$ cat config.mk
export PLATFORM = ihp-sg13g2
export DESIGN_NAME = pipelined_adder_flat
export DESIGN_NICKNAME = d
export VERILOG_FILES = /design/src/rtl/pipelined_adder_if.sv /design/src/rtl/pipelined_adder.sv /design/src/flat_wrapper.sv
export SDC_FILE = /design/constraint.sdc
export NUM_CORES = 1
export LEC_CHECK = 0
export ABC_CLOCK_PERIOD_IN_PS = 1300
export BUFFER_PORTS_ARGS = -buffer_cell sg13g2_buf_4
export CORE_MARGIN = 20
export CORE_UTILIZATION = 58
export CTS_BUF_LIST = sg13g2_buf_2 sg13g2_buf_4 sg13g2_buf_8
export CTS_CLUSTER_DIAMETER = 150
export DETAILED_ROUTE_END_ITERATION = 6
export PLACE_DENSITY = 0.88
export SKIP_LAST_GASP = 1
export SYNTH_ARGS = -nofsm -noshare
export SYNTH_HDL_FRONTEND = slang
export SYNTH_SLANG_ARGS = --single-unit
$ cat constraint.sdc
create_clock -name clk -period 1.3 [get_ports clk]
set_input_delay 0.13 -clock clk [delete_from_list [all_inputs] [get_ports clk]]
set_output_delay 0.13 -clock clk [all_outputs]
set_load 0.005 [all_outputs]
$ cat src/rtl/pipelined_adder_if.sv
// rtl/pipelined_adder_if.sv - operand/result handshake bundle for pipelined_adder
interface pipelined_adder_if #(
  parameter int WIDTH = 16
) ();
  logic             in_valid;
  logic             in_ready;
  logic [WIDTH-1:0] a;
  logic [WIDTH-1:0] b;
  logic             carry_in;
  logic             out_valid;
  logic             out_ready;
  logic [WIDTH-1:0] sum;
  logic             carry_out;

  modport slave (
    input  in_valid, a, b, carry_in, out_ready,
    output in_ready, out_valid, sum, carry_out
  );

  modport master (
    output in_valid, a, b, carry_in, out_ready,
    input  in_ready, out_valid, sum, carry_out
  );
endinterface

$ cat src/rtl/pipelined_adder.sv
// rtl/pipelined_adder.sv - chunked ripple-carry adder pipeline with valid/ready stall
// Optional unsigned saturation on final carry: define ADDER_SAT_EN.
module pipelined_adder #(
  parameter int WIDTH = 16,
  parameter int CHUNK = 4
) (
  input  logic              clk,
  input  logic              rst_n,
  pipelined_adder_if.slave  bus
);

  localparam int STAGES = (CHUNK > 0) ? WIDTH / CHUNK : 1;

  generate
    if ((CHUNK < 1) || ((WIDTH % ((CHUNK > 0) ? CHUNK : 1)) != 0)) begin : g_bad_cfg
      $error("pipelined_adder: WIDTH must be a positive multiple of CHUNK");
    end
  endgenerate

  // Slot 0 captures raw operands; slot k+1 holds the result of adding chunk k.
  logic [STAGES:0]  v_q, v_d;
  logic [STAGES:0]  c_q, c_d;
  logic [WIDTH-1:0] s_q [STAGES+1];
  logic [WIDTH-1:0] s_d [STAGES+1];
  logic [WIDTH-1:0] a_q [STAGES];
  logic [WIDTH-1:0] a_d [STAGES];
  logic [WIDTH-1:0] b_q [STAGES];
  logic [WIDTH-1:0] b_d [STAGES];
  logic [CHUNK:0]   part;
  logic             stall;

  assign stall         = v_q[STAGES] && !bus.out_ready;
  assign bus.in_ready  = !stall;
  assign bus.out_valid = v_q[STAGES];
  assign bus.sum       = s_q[STAGES];
  assign bus.carry_out = c_q[STAGES];

  always_comb begin
    v_d     = {v_q[STAGES-1:0], bus.in_valid};
    c_d     = '0;
    c_d[0]  = bus.carry_in;
    s_d[0]  = '0;
    a_d[0]  = bus.a;
    b_d[0]  = bus.b;
    part    = '0;
    for (int k = 1; k < STAGES; k++) begin
      a_d[k] = a_q[k-1];
      b_d[k] = b_q[k-1];
    end
    for (int k = 0; k < STAGES; k++) begin
      part = {1'b0, a_q[k][k*CHUNK +: CHUNK]}
           + {1'b0, b_q[k][k*CHUNK +: CHUNK]}
           + {{CHUNK{1'b0}}, c_q[k]};
      s_d[k+1]                    = s_q[k];
      s_d[k+1][k*CHUNK +: CHUNK]  = part[CHUNK-1:0];
      c_d[k+1]                    = part[CHUNK];
    end
`ifdef ADDER_SAT_EN
    if (c_d[STAGES]) begin
      s_d[STAGES] = '1;
    end
`endif
  end

  // A stall freezes every slot so the held result and in-flight entries stay aligned.
  always_ff @(posedge clk or negedge rst_n) begin
    if (!rst_n) begin
      v_q <= '0;
      c_q <= '0;
      s_q <= '{default: '0};
      a_q <= '{default: '0};
      b_q <= '{default: '0};
    end else if (!stall) begin
      v_q <= v_d;
      c_q <= c_d;
      s_q <= s_d;
      a_q <= a_d;
      b_q <= b_d;
    end
  end

endmodule

$ cat src/flat_wrapper.sv
// flat-port wrapper written by rule: the top's interface ports become plain ports
module pipelined_adder_flat 
#(
  parameter int WIDTH = 16,
  parameter int CHUNK = 4
)
  (clk, rst_n, bus_in_valid, bus_a, bus_b, bus_carry_in, bus_out_ready, bus_in_ready, bus_out_valid, bus_sum, bus_carry_out);
  pipelined_adder_if #(.WIDTH(WIDTH)) bus_i ();
  input  logic clk;
  input  logic rst_n;
  input wire logic [$bits(bus_i.in_valid)-1:0] bus_in_valid;
  input wire logic [$bits(bus_i.a)-1:0] bus_a;
  input wire logic [$bits(bus_i.b)-1:0] bus_b;
  input wire logic [$bits(bus_i.carry_in)-1:0] bus_carry_in;
  input wire logic [$bits(bus_i.out_ready)-1:0] bus_out_ready;
  output wire logic [$bits(bus_i.in_ready)-1:0] bus_in_ready;
  output wire logic [$bits(bus_i.out_valid)-1:0] bus_out_valid;
  output wire logic [$bits(bus_i.sum)-1:0] bus_sum;
  output wire logic [$bits(bus_i.carry_out)-1:0] bus_carry_out;
  assign bus_i.in_valid = bus_in_valid;
  assign bus_i.a = bus_a;
  assign bus_i.b = bus_b;
  assign bus_i.carry_in = bus_carry_in;
  assign bus_i.out_ready = bus_out_ready;
  assign bus_in_ready = bus_i.in_ready;
  assign bus_out_valid = bus_i.out_valid;
  assign bus_sum = bus_i.sum;
  assign bus_carry_out = bus_i.carry_out;
  pipelined_adder #(.WIDTH(WIDTH), .CHUNK(CHUNK)) u_core (.clk(clk), .rst_n(rst_n), .bus(bus_i));
endmodule
* Word-level counts from Yosys, hierarchy flattened
Index checks and enable logic that the tools add are counted.
Word-level totals: logic and storage cells 25, bits in registers 178, bits of input ports 37, output and inout bits 19
Operators by class: reductions and logical operators 3, add/sub/neg operators 8
Operators by type and width (number):
- 4-bit by 4-bit adder with 5-bit output | 4
- 5-bit by 1-bit adder with 5-bit output | 4
- 1-bit logical NOT | 2
- 1-bit logical AND | 1

* Logic depth before layout (Yosys ltp)
Gate-level depths: netlist of the first run.
depth in word-level cells 3, depth in mapped cells 8, mapped depth without buffers 6

* Worst setup path after synthesis of the first run
No wires, ideal clock.
path kind reg-to-reg, start register u_core.b_q[13] in the netlist's numbering, end register u_core.s_q (netlist bit u_core.bus.sum[15]), stages on the path, launching flop included 7, required time 1.183 ns, path slack 0.384 ns, setup time 0.117 ns, period minus slack after synthesis 0.916 ns, arrival 0.799 ns, cell sequence dfrbpq_1 > buf_8 > nor2_1 > or4_1 > a21oi_2 > mux2_1 > nand2_1
On the way: longest elaborated chain between the ends 2
RTL lines:
- start: declaration | RTL line pipelined_adder.sv:27 | logic [WIDTH-1:0] b_q [STAGES];
- start signal: assignment | RTL line pipelined_adder.sv:72 | b_q <= '{default: '0};
- start signal: assignment | RTL line pipelined_adder.sv:78 | b_q <= b_d;
- 4-bit by 4-bit adder with 5-bit output | RTL line pipelined_adder.sv:52 | + {1'b0, b_q[k][k*CHUNK +: CHUNK]}
- 5-bit by 1-bit adder with 5-bit output | RTL line pipelined_adder.sv:53 | + {{CHUNK{1'b0}}, c_q[k]};
- end signal: assignment | RTL line pipelined_adder.sv:70 | s_q <= '{default: '0};
- end signal: assignment | RTL line pipelined_adder.sv:76 | s_q <= s_d;
- end: declaration | RTL line pipelined_adder.sv:23 | logic [WIDTH-1:0] s_q [STAGES+1];
No other way between the ends. A chain may end at the register's enable or synchronous reset.

* Final worst setup path of the first run
start register u_core.v_q[4], end output port bus_in_ready
On the way: longest elaborated chain between the ends 2
RTL lines:
- start: declaration | RTL line pipelined_adder.sv:21 | logic [STAGES:0] v_q, v_d;
- start signal: assignment | RTL line pipelined_adder.sv:74 | v_q <= v_d;
- 1-bit logical AND | RTL line pipelined_adder.sv:32 | assign stall = v_q[STAGES] && !bus.out_ready;
- 1-bit logical NOT | RTL line pipelined_adder.sv:33 | assign bus.in_ready = !stall;
- end: declaration | RTL line flat_wrapper.sv:16 | output wire logic [$bits(bus_i.in_ready)-1:0] bus_in_ready;
No other way between the ends.

==> flow_summary.ini, run 1 <==
[run_status]
outcome = complete, but fails checks
violations = max-fanout violations

[clock_tree]
cts_inserted_buffers = 49
clkSinkCount = 130
clock_path_buffers = 3
cts_setup_buffers = 0
clk_pin_slew_ns = 0.04
h-tree-depth = 5
root_buffer = buf_4
cts_tree = built
insertion_delay_ns = 0.43

[logic_synthesis]
synth-seq-area-share_pct = 61.2
synth_warnings = 1
muxShareOfSynthArea_pct = 19.5
syn-instance-count = 423
synth_xor_area_share_pct = 3.91
synth_area_mm2 = 0.0104
synth.net_count = 460
synth_comb_area_leader = multiplexers
yosys_most_used_dff = dfrbpq_1
synth-simple-area-share_pct = 7.26
yosys.area.top_type = dfrbpq_1
synth_common_cells = dfrbpq_1, mux2_1, nand2_1, nor2_1, o21ai_1
yosysTopAreaCellShare_pct = 61.2
synth_area_leaders = dfrbpq_1, mux2_1, xnor2_1, buf_8, nand2_1
ys_ff_latch = 130
syn_area_per_cell_um2 = 24.6
synth-compound-area-share_pct = 4.05
yosysMostFrequentCell = dfrbpq_1
synth_cell_types = 25

[sta]
tightest_slew_ns = 0.247
hold_violations = 0
grt_setup_unrepaired = false
maxSlewHeadroom_pct = 90.1
finClkSkew_ns = 0.00991
finalCriticalPeriod_ns = 1.23
max_freq_mhz = 811
fin_crit_sh_pct = 94.9
fin_tns_setup_ns = 0
finalMaxSlewViolations = 0
setup_viol = 0
drv_fanout = 1

[pwr]
leakage_nw = 401
vdd_drop_max_mv = 13.3
p_clk_share_pct = 19.3
p_int_mw = 11.8
combPwrFrac_pct = 24.5
p_switching_mw = 3.50
finalPower_mw = 15.3
p_sw_share_pct = 22.8
seqPwrFrac_pct = 56.2
power_density_mw_per_mm2 = 1210

[detailed_routing]
dr.first_iter.drc_count = 135
metal4WireLength_um = 343
wl_metal2_um = 9080
drc_errors = 0
antenna_left = 0
via_per_inst = 6.19
vias = 3666
routed_wl_um = 16200
firstDrtPassIters = 4
wl_metal3_um = 6760
wl_per_cell_um = 27.3

[cells_and_area]
fillers = 609
num-nets-final = 629
regArea_mm2 = 0.00637
drive_gt1_share_pct = 21.6
multi_input_area_mm2 = 0.00362
antennaDiodeCount = 0
syn_to_final_growth_pct = 22.3

[floorplanning]
fp.dieArea_mm2 = 0.0302
io-pin-count = 56
die_w_um = 174
num_rows = 34
fp.coreArea_mm2 = 0.0171
die_y_um = 174
start_util_pct = 60.6
well_tap_count = 0

[setup_path]
end_kind = output pin
cp_slowest_cell = dfrbpq_2
critPathKind = flop to output pin
crit_chain = nor2b_2, inv_4, buf_8, buf_4, buf_4
cpPeakStageDelay_ns = 0.20
arrival_ns = 1.10
cpMostUsedCell = buf_4
rrSetupSlack_ns = 0.10
crit_path_start_kind = flop
cp.required_ns = 1.17
crit_fanout = 8

[place]
place.gp.congestion = 0.515
dp_hpwl_um = 10800
port_buffers = 55

[worst_hold_path]
worst_hold_path_type = input pin to flop

[global_route]
grt_pass1_vias = 3996
grt_max_degree = 17
grt_pass1_wl_um = 26300
grt.overflow.total = 0
grt_usage_pct = 7.49
grt_antenna_before_repair = 0

[run]
maxCapViolations = 0
==> final timing paths <==
check,from,to,depth (start not counted)
worst min-delay path,bus_out_ready,u_core.b_d[10]$_DFFE_PN0N_,5
worst max-delay path,u_core.v_q[4]$_DFFE_PN0N_,bus_in_ready,5
worst min register to register,u_core.v_q[3]$_DFFE_PN0N_,u_core.v_q[4]$_DFFE_PN0N_,1
min in group asynchronous,rst_n,u_core.a_d[11]$_DFFE_PN0N_,2
max in group asynchronous,rst_n,u_core.bus.sum[12]$_DFFE_PN0N_,4
worst max register to register,u_core.v_q[4]$_DFFE_PN0N_,u_core.bus.sum[15]$_DFFE_PN0N_,6
==> power by group through the flow <==
| stage | Sequential (mW) | Combinational, mW | Clock (mW) |
|---|---|---|---|
| 2_1_floorplan | 8.34 | 2.96 | 0 |
| 3_3_place_gp | 8.60 | 3.41 | 0 |
| 3_5_place_dp | 8.67 | 3.57 | 0 |
| 4_1_cts | 8.64 | 3.75 | 2.97 |
| 5_1_grt | 8.79 | 4.10 | 3.20 |
| 6_report | 8.63 | 3.75 | 2.96 |
==> flip-flops by register name, summed over array words and instances, names as in the netlist <==
name	flops
u_core.v_q	5
u_core.c_q	5
u_core.b_q	4
u_core.a_d	36
u_core.a_q	4
u_core.bus.sum	16
u_core.b_d	36
u_core.s_d	24
==> layout by cell type (no fill, tap or decap), types with 15 or more instances in the layout <==
master         instances
dfrbpq_1             129
mux2_1               112
buf_4                 90
buf_1                 40
dlygate4sd3_1         35
nand2_1               26
nor2_1                26
buf_8                 20
o21ai_1               17
a21oi_1               16
xnor2_1               15
==> metrics by stage <==
stage	hold WS, ns	area [um2]	instances	utilization [%]	worst slack [ns]
finish	0.0525	12700	592	74.2	0.0665
global route	0.0484	12700	592	74.2	0.00476
global placement	0.273	11200	506	65.6	0.195
floorplan	0.227	10400	423	-	0.384
detailed placement	0.276	11200	506	65.6	0.159
CTS	0.113	12700	592	74.1	0.0166
==> repair_timing <==
action,in CTS,in global routing
gates cloned,0,0
gates resized for setup,4,3
endpoints found under the hold margin,36,0
hold buffers,35,0
endpoints found under the setup margin,1,1
==> final cells by class <==
class	count	share of cell area, %
Sequential cell	130	50.1
Multi-Input combinational cell	266	28.4
Timing Repair Buffer	143	14.5
Clock buffer	49	6.73
Inverter	2	0.128
Clock inverter	2	0.0856
==> worst max-delay path: cells and delay by family, from the launching register on <==
kind	cells	cell delay, ns
flip-flops	1	0.20
buffers and inverters	4	0.33
AND/OR/NAND/NOR	1	0.15
==> cell families after synthesis <==
logic type      count (synthesis)
flops                         130
xor+xnor                       28
buf+inv                        27
compound gates                 42
mux                           112
simple gates                   84
==> metal layers <==
layer   vias up  share of wire (%)  global-route usage [%]
Metal1     1925                  -                       -
Metal5        -                  0                       0
Metal2     1671                 56                    19.9
Metal3       70                 42                    11.1
Metal4        0                2.1                       0
No activity file was read; power rests on OpenSTA's default activity.
==> inputs of run 2 (changes only) <==
--- a/config.mk
+++ b/config.mk
@@ -8,11 +8,11 @@
 export ABC_CLOCK_PERIOD_IN_PS = 1300
 export BUFFER_PORTS_ARGS = -buffer_cell sg13g2_buf_4
 export CORE_MARGIN = 20
-export CORE_UTILIZATION = 58
+export CORE_UTILIZATION = 25
 export CTS_BUF_LIST = sg13g2_buf_2 sg13g2_buf_4 sg13g2_buf_8
 export CTS_CLUSTER_DIAMETER = 150
 export DETAILED_ROUTE_END_ITERATION = 6
-export PLACE_DENSITY = 0.88
+export PLACE_DENSITY = 0.48
 export SKIP_LAST_GASP = 1
 export SYNTH_ARGS = -nofsm -noshare
 export SYNTH_HDL_FRONTEND = slang
==> run 2 against run 1 <==
  * The flow still finishes with violations (max-fanout violations)
  * Global-route usage is 3.8 points lower
  * Sequential cell count stayed put
  * Hold slack worse by 0.030 ns
  * Power is 5.4% higher
  * Combinational power is 5% lower
  * Critical endpoint is now u_core.c_q[4]$_DFFE_PN0N_
==> flow_summary.ini, run 2 (synthesized netlist as in run 1, its figures left out) <==
[cells_and_area]
final_common_cell = dfrbpq_1
syn_to_final_growth_pct = 22.3
fin_cells = 581
layout_common_cells = dfrbpq_1, mux2_1, buf_4
num-nets-final = 618
drive_gt1_share_pct = 21.9
final_util_pct = 31.2
antennaDiodeCount = 0

[clock_tree]
clk_pin_slew_ns = 0.02
clock_path_buffers = 3
cts_tree = built
clkSinkCount = 130
root_buffer = buf_8
h-tree-depth = 5
insertion_delay_ns = 0.30
cts_inserted_buffers = 49

[setup_path]
crit_fanout = 8
end_kind = flop
crit_chain = nor2b_1, inv_2, buf_1, buf_4, buf_1, nand4_1, nand4_1
cp.required_ns = 1.48
cp_slowest_cell = buf_4
reg2reg_depth = 7
cpPeakStageDelay_ns = 0.19
rrSetupSlack_ns = 0.13
crit_buf_inv = 4
rr_startpoint = u_core.v_q[4]$_DFFE_PN0N_
crit_path_start_kind = flop
cpLargestDelayFamily = buffers and inverters
arrival_ns = 1.35
r2r_end = u_core.c_q[4]$_DFFE_PN0N_
critPathKind = flop to flop

[sta]
drv_fanout = 1
hold_violations = 0
grt_setup_unrepaired = false
fin_crit_sh_pct = 90.2
whs_ns = 0.0226
finClkSkew_ns = 0.00766
setup_viol = 0
worst_slack_ns = 0.128
fin_tns_setup_ns = 0
maxSlewHeadroom_pct = 90.0
finalCriticalPeriod_ns = 1.17
finalMaxSlewViolations = 0
tightest_slew_ns = 0.250
max_freq_mhz = 853

[global_route]
grt.overflow.total = 0
grt_pass1_wl_um = 25000
grt_pass1_vias = 3798
grt_usage_pct = 3.72
grt_antenna_before_repair = 0
grt_max_degree = 17

[worst_hold_path]
worst_hold_path_type = input pin to flop
hold_path_depth = 2
holdPathEnd = u_core.b_d[33]$_DFFE_PN0N_
hp-start = bus_b[1]

[place]
dp_hpwl_um = 11500
dpl.cell_count = 511
place.gp.congestion = 0.487
port_buffers = 55
pre_cts_ws_ns = 0.119

[floorplanning]
num_rows = 53
start_util_pct = 25.5
io-pin-count = 56
fp.dieArea_mm2 = 0.0595
well_tap_count = 0
fp.coreArea_mm2 = 0.0408
die_y_um = 244
die_w_um = 244

[detailed_routing]
drc_errors = 0
firstDrtPassIters = 4
wl_per_cell_um = 26.9
dr.first_iter.drc_count = 83
routed_wl_um = 15700
via_per_inst = 5.87
vias = 3412
antenna_left = 0

[pwr]
leakage_nw = 1850
power_density_mw_per_mm2 = 1270
vdd_drop_max_mv = 10.1

[run]
maxCapViolations = 0

[run_status]
outcome = complete, but fails checks
violations = max-fanout violations
==> run 2: stage by stage <==
| stage | total power, mW | area (um2) |
|---|---|---|
| final | 16.2 | 12700 |
| after CTS | 16.3 | 12600 |
| after detailed placement | 12.2 | 11200 |
| after global placement | 12.2 | 11200 |
| after global routing | 17.1 | 12700 |
| after floorplan | 11.3 | 10400 |
==> run 2: area by class of cell <==
type,count,area [um2]
clock buffers,49,1160
clock inverters,2,10.9
fillers,2596,28100
inverters,2,12.7
multi-input cells,266,3610
flip-flops and latches,130,6370
repair buffers,132,1550
==> run 2: timing repair <==
item,4_1_cts,5_1_grt
resized for setup,1,1
endpoints found under the setup margin,1,2
hold buffers,10,8
gates cloned,0,0
endpoints found under the hold margin,10,8
setup buffers,1,0
==> run 2: layer usage <==
| layer | global-route usage, % | up-vias | routed length [um] |
|---|---|---|---|
| Metal5 | 0 | - | 0 |
| Metal4 | 0 | 0 | 91 |
| Metal1 | - | 1912 | - |
| Metal2 | 8.85 | 1479 | 8090 |
| Metal3 | 6.28 | 21 | 7470 |
==> run 2: where the power goes <==
part           switching (mW)  total [mW]  internal [mW]
sequential              0.817        8.60           7.79
clock                    1.27        4.03           2.75
combinational            1.36        3.55           2.19
==> run 2: worst max-delay path by stage <==
stage	cells past startpoint	end	from	slack (ns)
floorplan	6	u_core.bus.sum[15]$_DFFE_PN0N_	u_core.b_q[13]$_DFFE_PN0N_	0.38
global placement	5	u_core.bus.sum[1]$_DFFE_PN0N_	u_core.v_q[4]$_DFFE_PN0N_	0.15
detailed placement	5	u_core.bus.sum[1]$_DFFE_PN0N_	u_core.v_q[4]$_DFFE_PN0N_	0.12
CTS	6	u_core.a_d[34]$_DFFE_PN0N_	u_core.v_q[4]$_DFFE_PN0N_	0.08
global route	7	u_core.c_q[4]$_DFFE_PN0N_	u_core.v_q[4]$_DFFE_PN0N_	0.02
finish	7	u_core.c_q[4]$_DFFE_PN0N_	u_core.v_q[4]$_DFFE_PN0N_	0.13
==> inputs of run 3 (changes only) <==
--- a/config.mk
+++ b/config.mk
@@ -5,13 +5,14 @@
 export SDC_FILE = /design/constraint.sdc
 export NUM_CORES = 1
 export LEC_CHECK = 0
-export ABC_CLOCK_PERIOD_IN_PS = 1300
+export ABC_CLOCK_PERIOD_IN_PS = 1400
 export BUFFER_PORTS_ARGS = -buffer_cell sg13g2_buf_4
 export CORE_MARGIN = 20
 export CORE_UTILIZATION = 25
 export CTS_BUF_LIST = sg13g2_buf_2 sg13g2_buf_4 sg13g2_buf_8
 export CTS_CLUSTER_DIAMETER = 150
 export DETAILED_ROUTE_END_ITERATION = 6
+export MAX_ROUTING_LAYER = Metal4
 export PLACE_DENSITY = 0.48
 export SKIP_LAST_GASP = 1
 export SYNTH_ARGS = -nofsm -noshare
==> constraint.sdc (replaced) <==
create_clock -name clk -period 1.4 [get_ports clk]
set_input_delay 0 -clock clk [delete_from_list [all_inputs] [get_ports clk]]
set_output_delay 0 -clock clk [all_outputs]
set_load 0.005 [all_outputs]
==> run 3 against run 2 <==
  * The run still ends with max-fanout violations unresolved
  * Highest routed layer unchanged
  * Hold slack gained 0.25 ns
  * First-iteration DRC count grew 12%
  * Clock skew shrank 0.0044 ns
==> flow_summary.ini, run 3 (synthesized netlist as in run 1, its figures left out) <==
[setup_path]
cpLargestDelayFamily = buffers and inverters
cpPeakStageDelay_ns = 0.23
cp_slowest_cell = buf_1
crit_fanout = 8
crit_chain = nor2b_1, buf_2, buf_1, buf_1, mux2_1
cpMostUsedCell = buf_1
cp.required_ns = 1.58
arrival_ns = 1.38
crit_path_start_kind = flop
crit_cells = 5
crit_buf_inv = 3
end_kind = flop
reg2reg_depth = 5
critPathKind = flop to flop

[detailed_routing]
wl_per_cell_um = 26.4
via_per_inst = 5.86
firstDrtPassIters = 4
routed_wl_um = 15800
dr.first_iter.drc_count = 93
vias = 3511
antenna_left = 0
drc_errors = 0

[sta]
setup_viol = 0
drv_fanout = 1
finClkSkew_ns = 0.00327
fin_tns_setup_ns = 0
hold_violations = 0
maxSlewHeadroom_pct = 91.3
tightest_slew_ns = 0.218
grt_setup_unrepaired = false
finalCriticalPeriod_ns = 1.20
finalMaxSlewViolations = 0
max_freq_mhz = 837
fin_crit_sh_pct = 85.4

[pwr]
vdd_drop_max_mv = 10.5
power_density_mw_per_mm2 = 1160
leakage_nw = 1840
p_switching_mw = 3.22
p_clk_share_pct = 24.8
p_int_mw = 11.8
combPwrFrac_pct = 22.2
p_sw_share_pct = 21.4
seqPwrFrac_pct = 53.1

[floorplanning]
io-pin-count = 56
start_util_pct = 25.5
fp.coreArea_mm2 = 0.0408
die_y_um = 244
fp.dieArea_mm2 = 0.0595
well_tap_count = 0
num_rows = 53
die_w_um = 244

[clock_tree]
clkSinkCount = 130
hold_buffers = 36
cts_resized = 0
clk_pin_slew_ns = 0.02
cts_tree = built
insertion_delay_ns = 0.30
root_buffer = buf_8
cts_inserted_buffers = 49
h-tree-depth = 5
clock_path_buffers = 3
cts_setup_buffers = 0

[worst_hold_path]
hold_path_depth = 3
worst_hold_path_type = input pin to flop

[cells_and_area]
regArea_mm2 = 0.00637
num-nets-final = 636
fillers = 2601
fin_cells = 599
antennaDiodeCount = 0
multi_input_area_mm2 = 0.00361
layout_common_cells = dfrbpq_1, mux2_1, buf_4, buf_1, buf_8
syn_to_final_growth_pct = 24.9
drive_gt1_share_pct = 19.5
final_common_cell = dfrbpq_1

[place]
dp_hpwl_um = 11800
dpl.cell_count = 512
place.gp.congestion = 0.597
port_buffers = 55

[global_route]
grt.overflow.total = 0
grt_pass1_wl_um = 25600
grt_max_degree = 17
grt_pass1_vias = 4067
grt_antenna_before_repair = 0
grt_usage_pct = 5.21

[run_status]
violations = max-fanout violations
outcome = complete, but fails checks

[run]
maxCapViolations = 0
-- run 3: changes by cell type in the layout (fill, tap and decap cells not counted), sizes merged --
cell         change
dlygate4sd3     +18
-- run 3: per-stage QoR --
stage | util (%) | instance area [um2] | hold slack, ns | setup slack, ns | total power, mW
after floorplan | - | 10400 | 0.0970 | 0.484 | 10.5
after global placement | 27.5 | 11200 | 0.194 | 0.210 | 11.3
after detailed placement | 27.5 | 11200 | 0.195 | 0.192 | 11.4
after CTS | 31.8 | 13000 | 0.249 | 0.183 | 15.2
after global routing | 31.8 | 13000 | 0.244 | 0.0871 | 15.9
final | 31.8 | 13000 | 0.272 | 0.205 | 15.0
-- run 3: worst reg2reg max path: stages (launching register included) --
cell      delay, ns
dfrbpq_1       0.18
nor2b_1        0.13
buf_2          0.14
buf_1          0.20
buf_1          0.23
mux2_1         0.20
-- run 3: cell type report --
type	instances	area share, %
Timing Repair Buffer	150	14.0
Sequential cell	130	49.0
Inverter	2	0.0978
Multi-Input combinational cell	266	27.8
Clock buffer	49	8.90
Clock inverter	2	0.0838
-- run 3: final timing paths --
| path | startpoint | end | slack [ns] |
|---|---|---|---|
| setup reg to reg | u_core.v_q[4]$_DFFE_PN0N_ | u_core.bus.sum[1]$_DFFE_PN0N_ | 0.20 |
| hold reg to reg | u_core.v_q[3]$_DFFE_PN0N_ | u_core.v_q[4]$_DFFE_PN0N_ | 0.28 |
| max in group asynchronous | rst_n | u_core.s_d[18]$_DFFE_PN0N_ | 0.60 |
| min in group asynchronous | rst_n | u_core.b_d[15]$_DFFE_PN0N_ | 0.29 |
| hold / removal | bus_a[2] | u_core.a_d[34]$_DFFE_PN0N_ | 0.27 |
| setup / recovery | u_core.v_q[4]$_DFFE_PN0N_ | u_core.bus.sum[1]$_DFFE_PN0N_ | 0.20 |
-- run 3: power by group through the flow --
| stage | sequential, mW | combinational [mW] | clock [mW] |
|---|---|---|---|
| 6_report | 7.99 | 3.33 | 3.73 |
| 5_1_grt | 8.17 | 3.73 | 3.99 |
| 4_1_cts | 8.03 | 3.41 | 3.79 |
| 3_5_place_dp | 8.06 | 3.33 | 0 |
| 3_3_place_gp | 8.03 | 3.28 | 0 |
| 2_1_floorplan | 7.75 | 2.75 | 0 |
-- run 3: layer usage --
layer   wire (um)  track usage (%)  part of all wire, %  up-vias
Metal1          -                -                    -     1954
Metal2       8180             8.54                   52     1549
Metal3       7570             6.68                   48        8
Metal4         33                0                 0.21        0
Metal5          0                -                    0        -
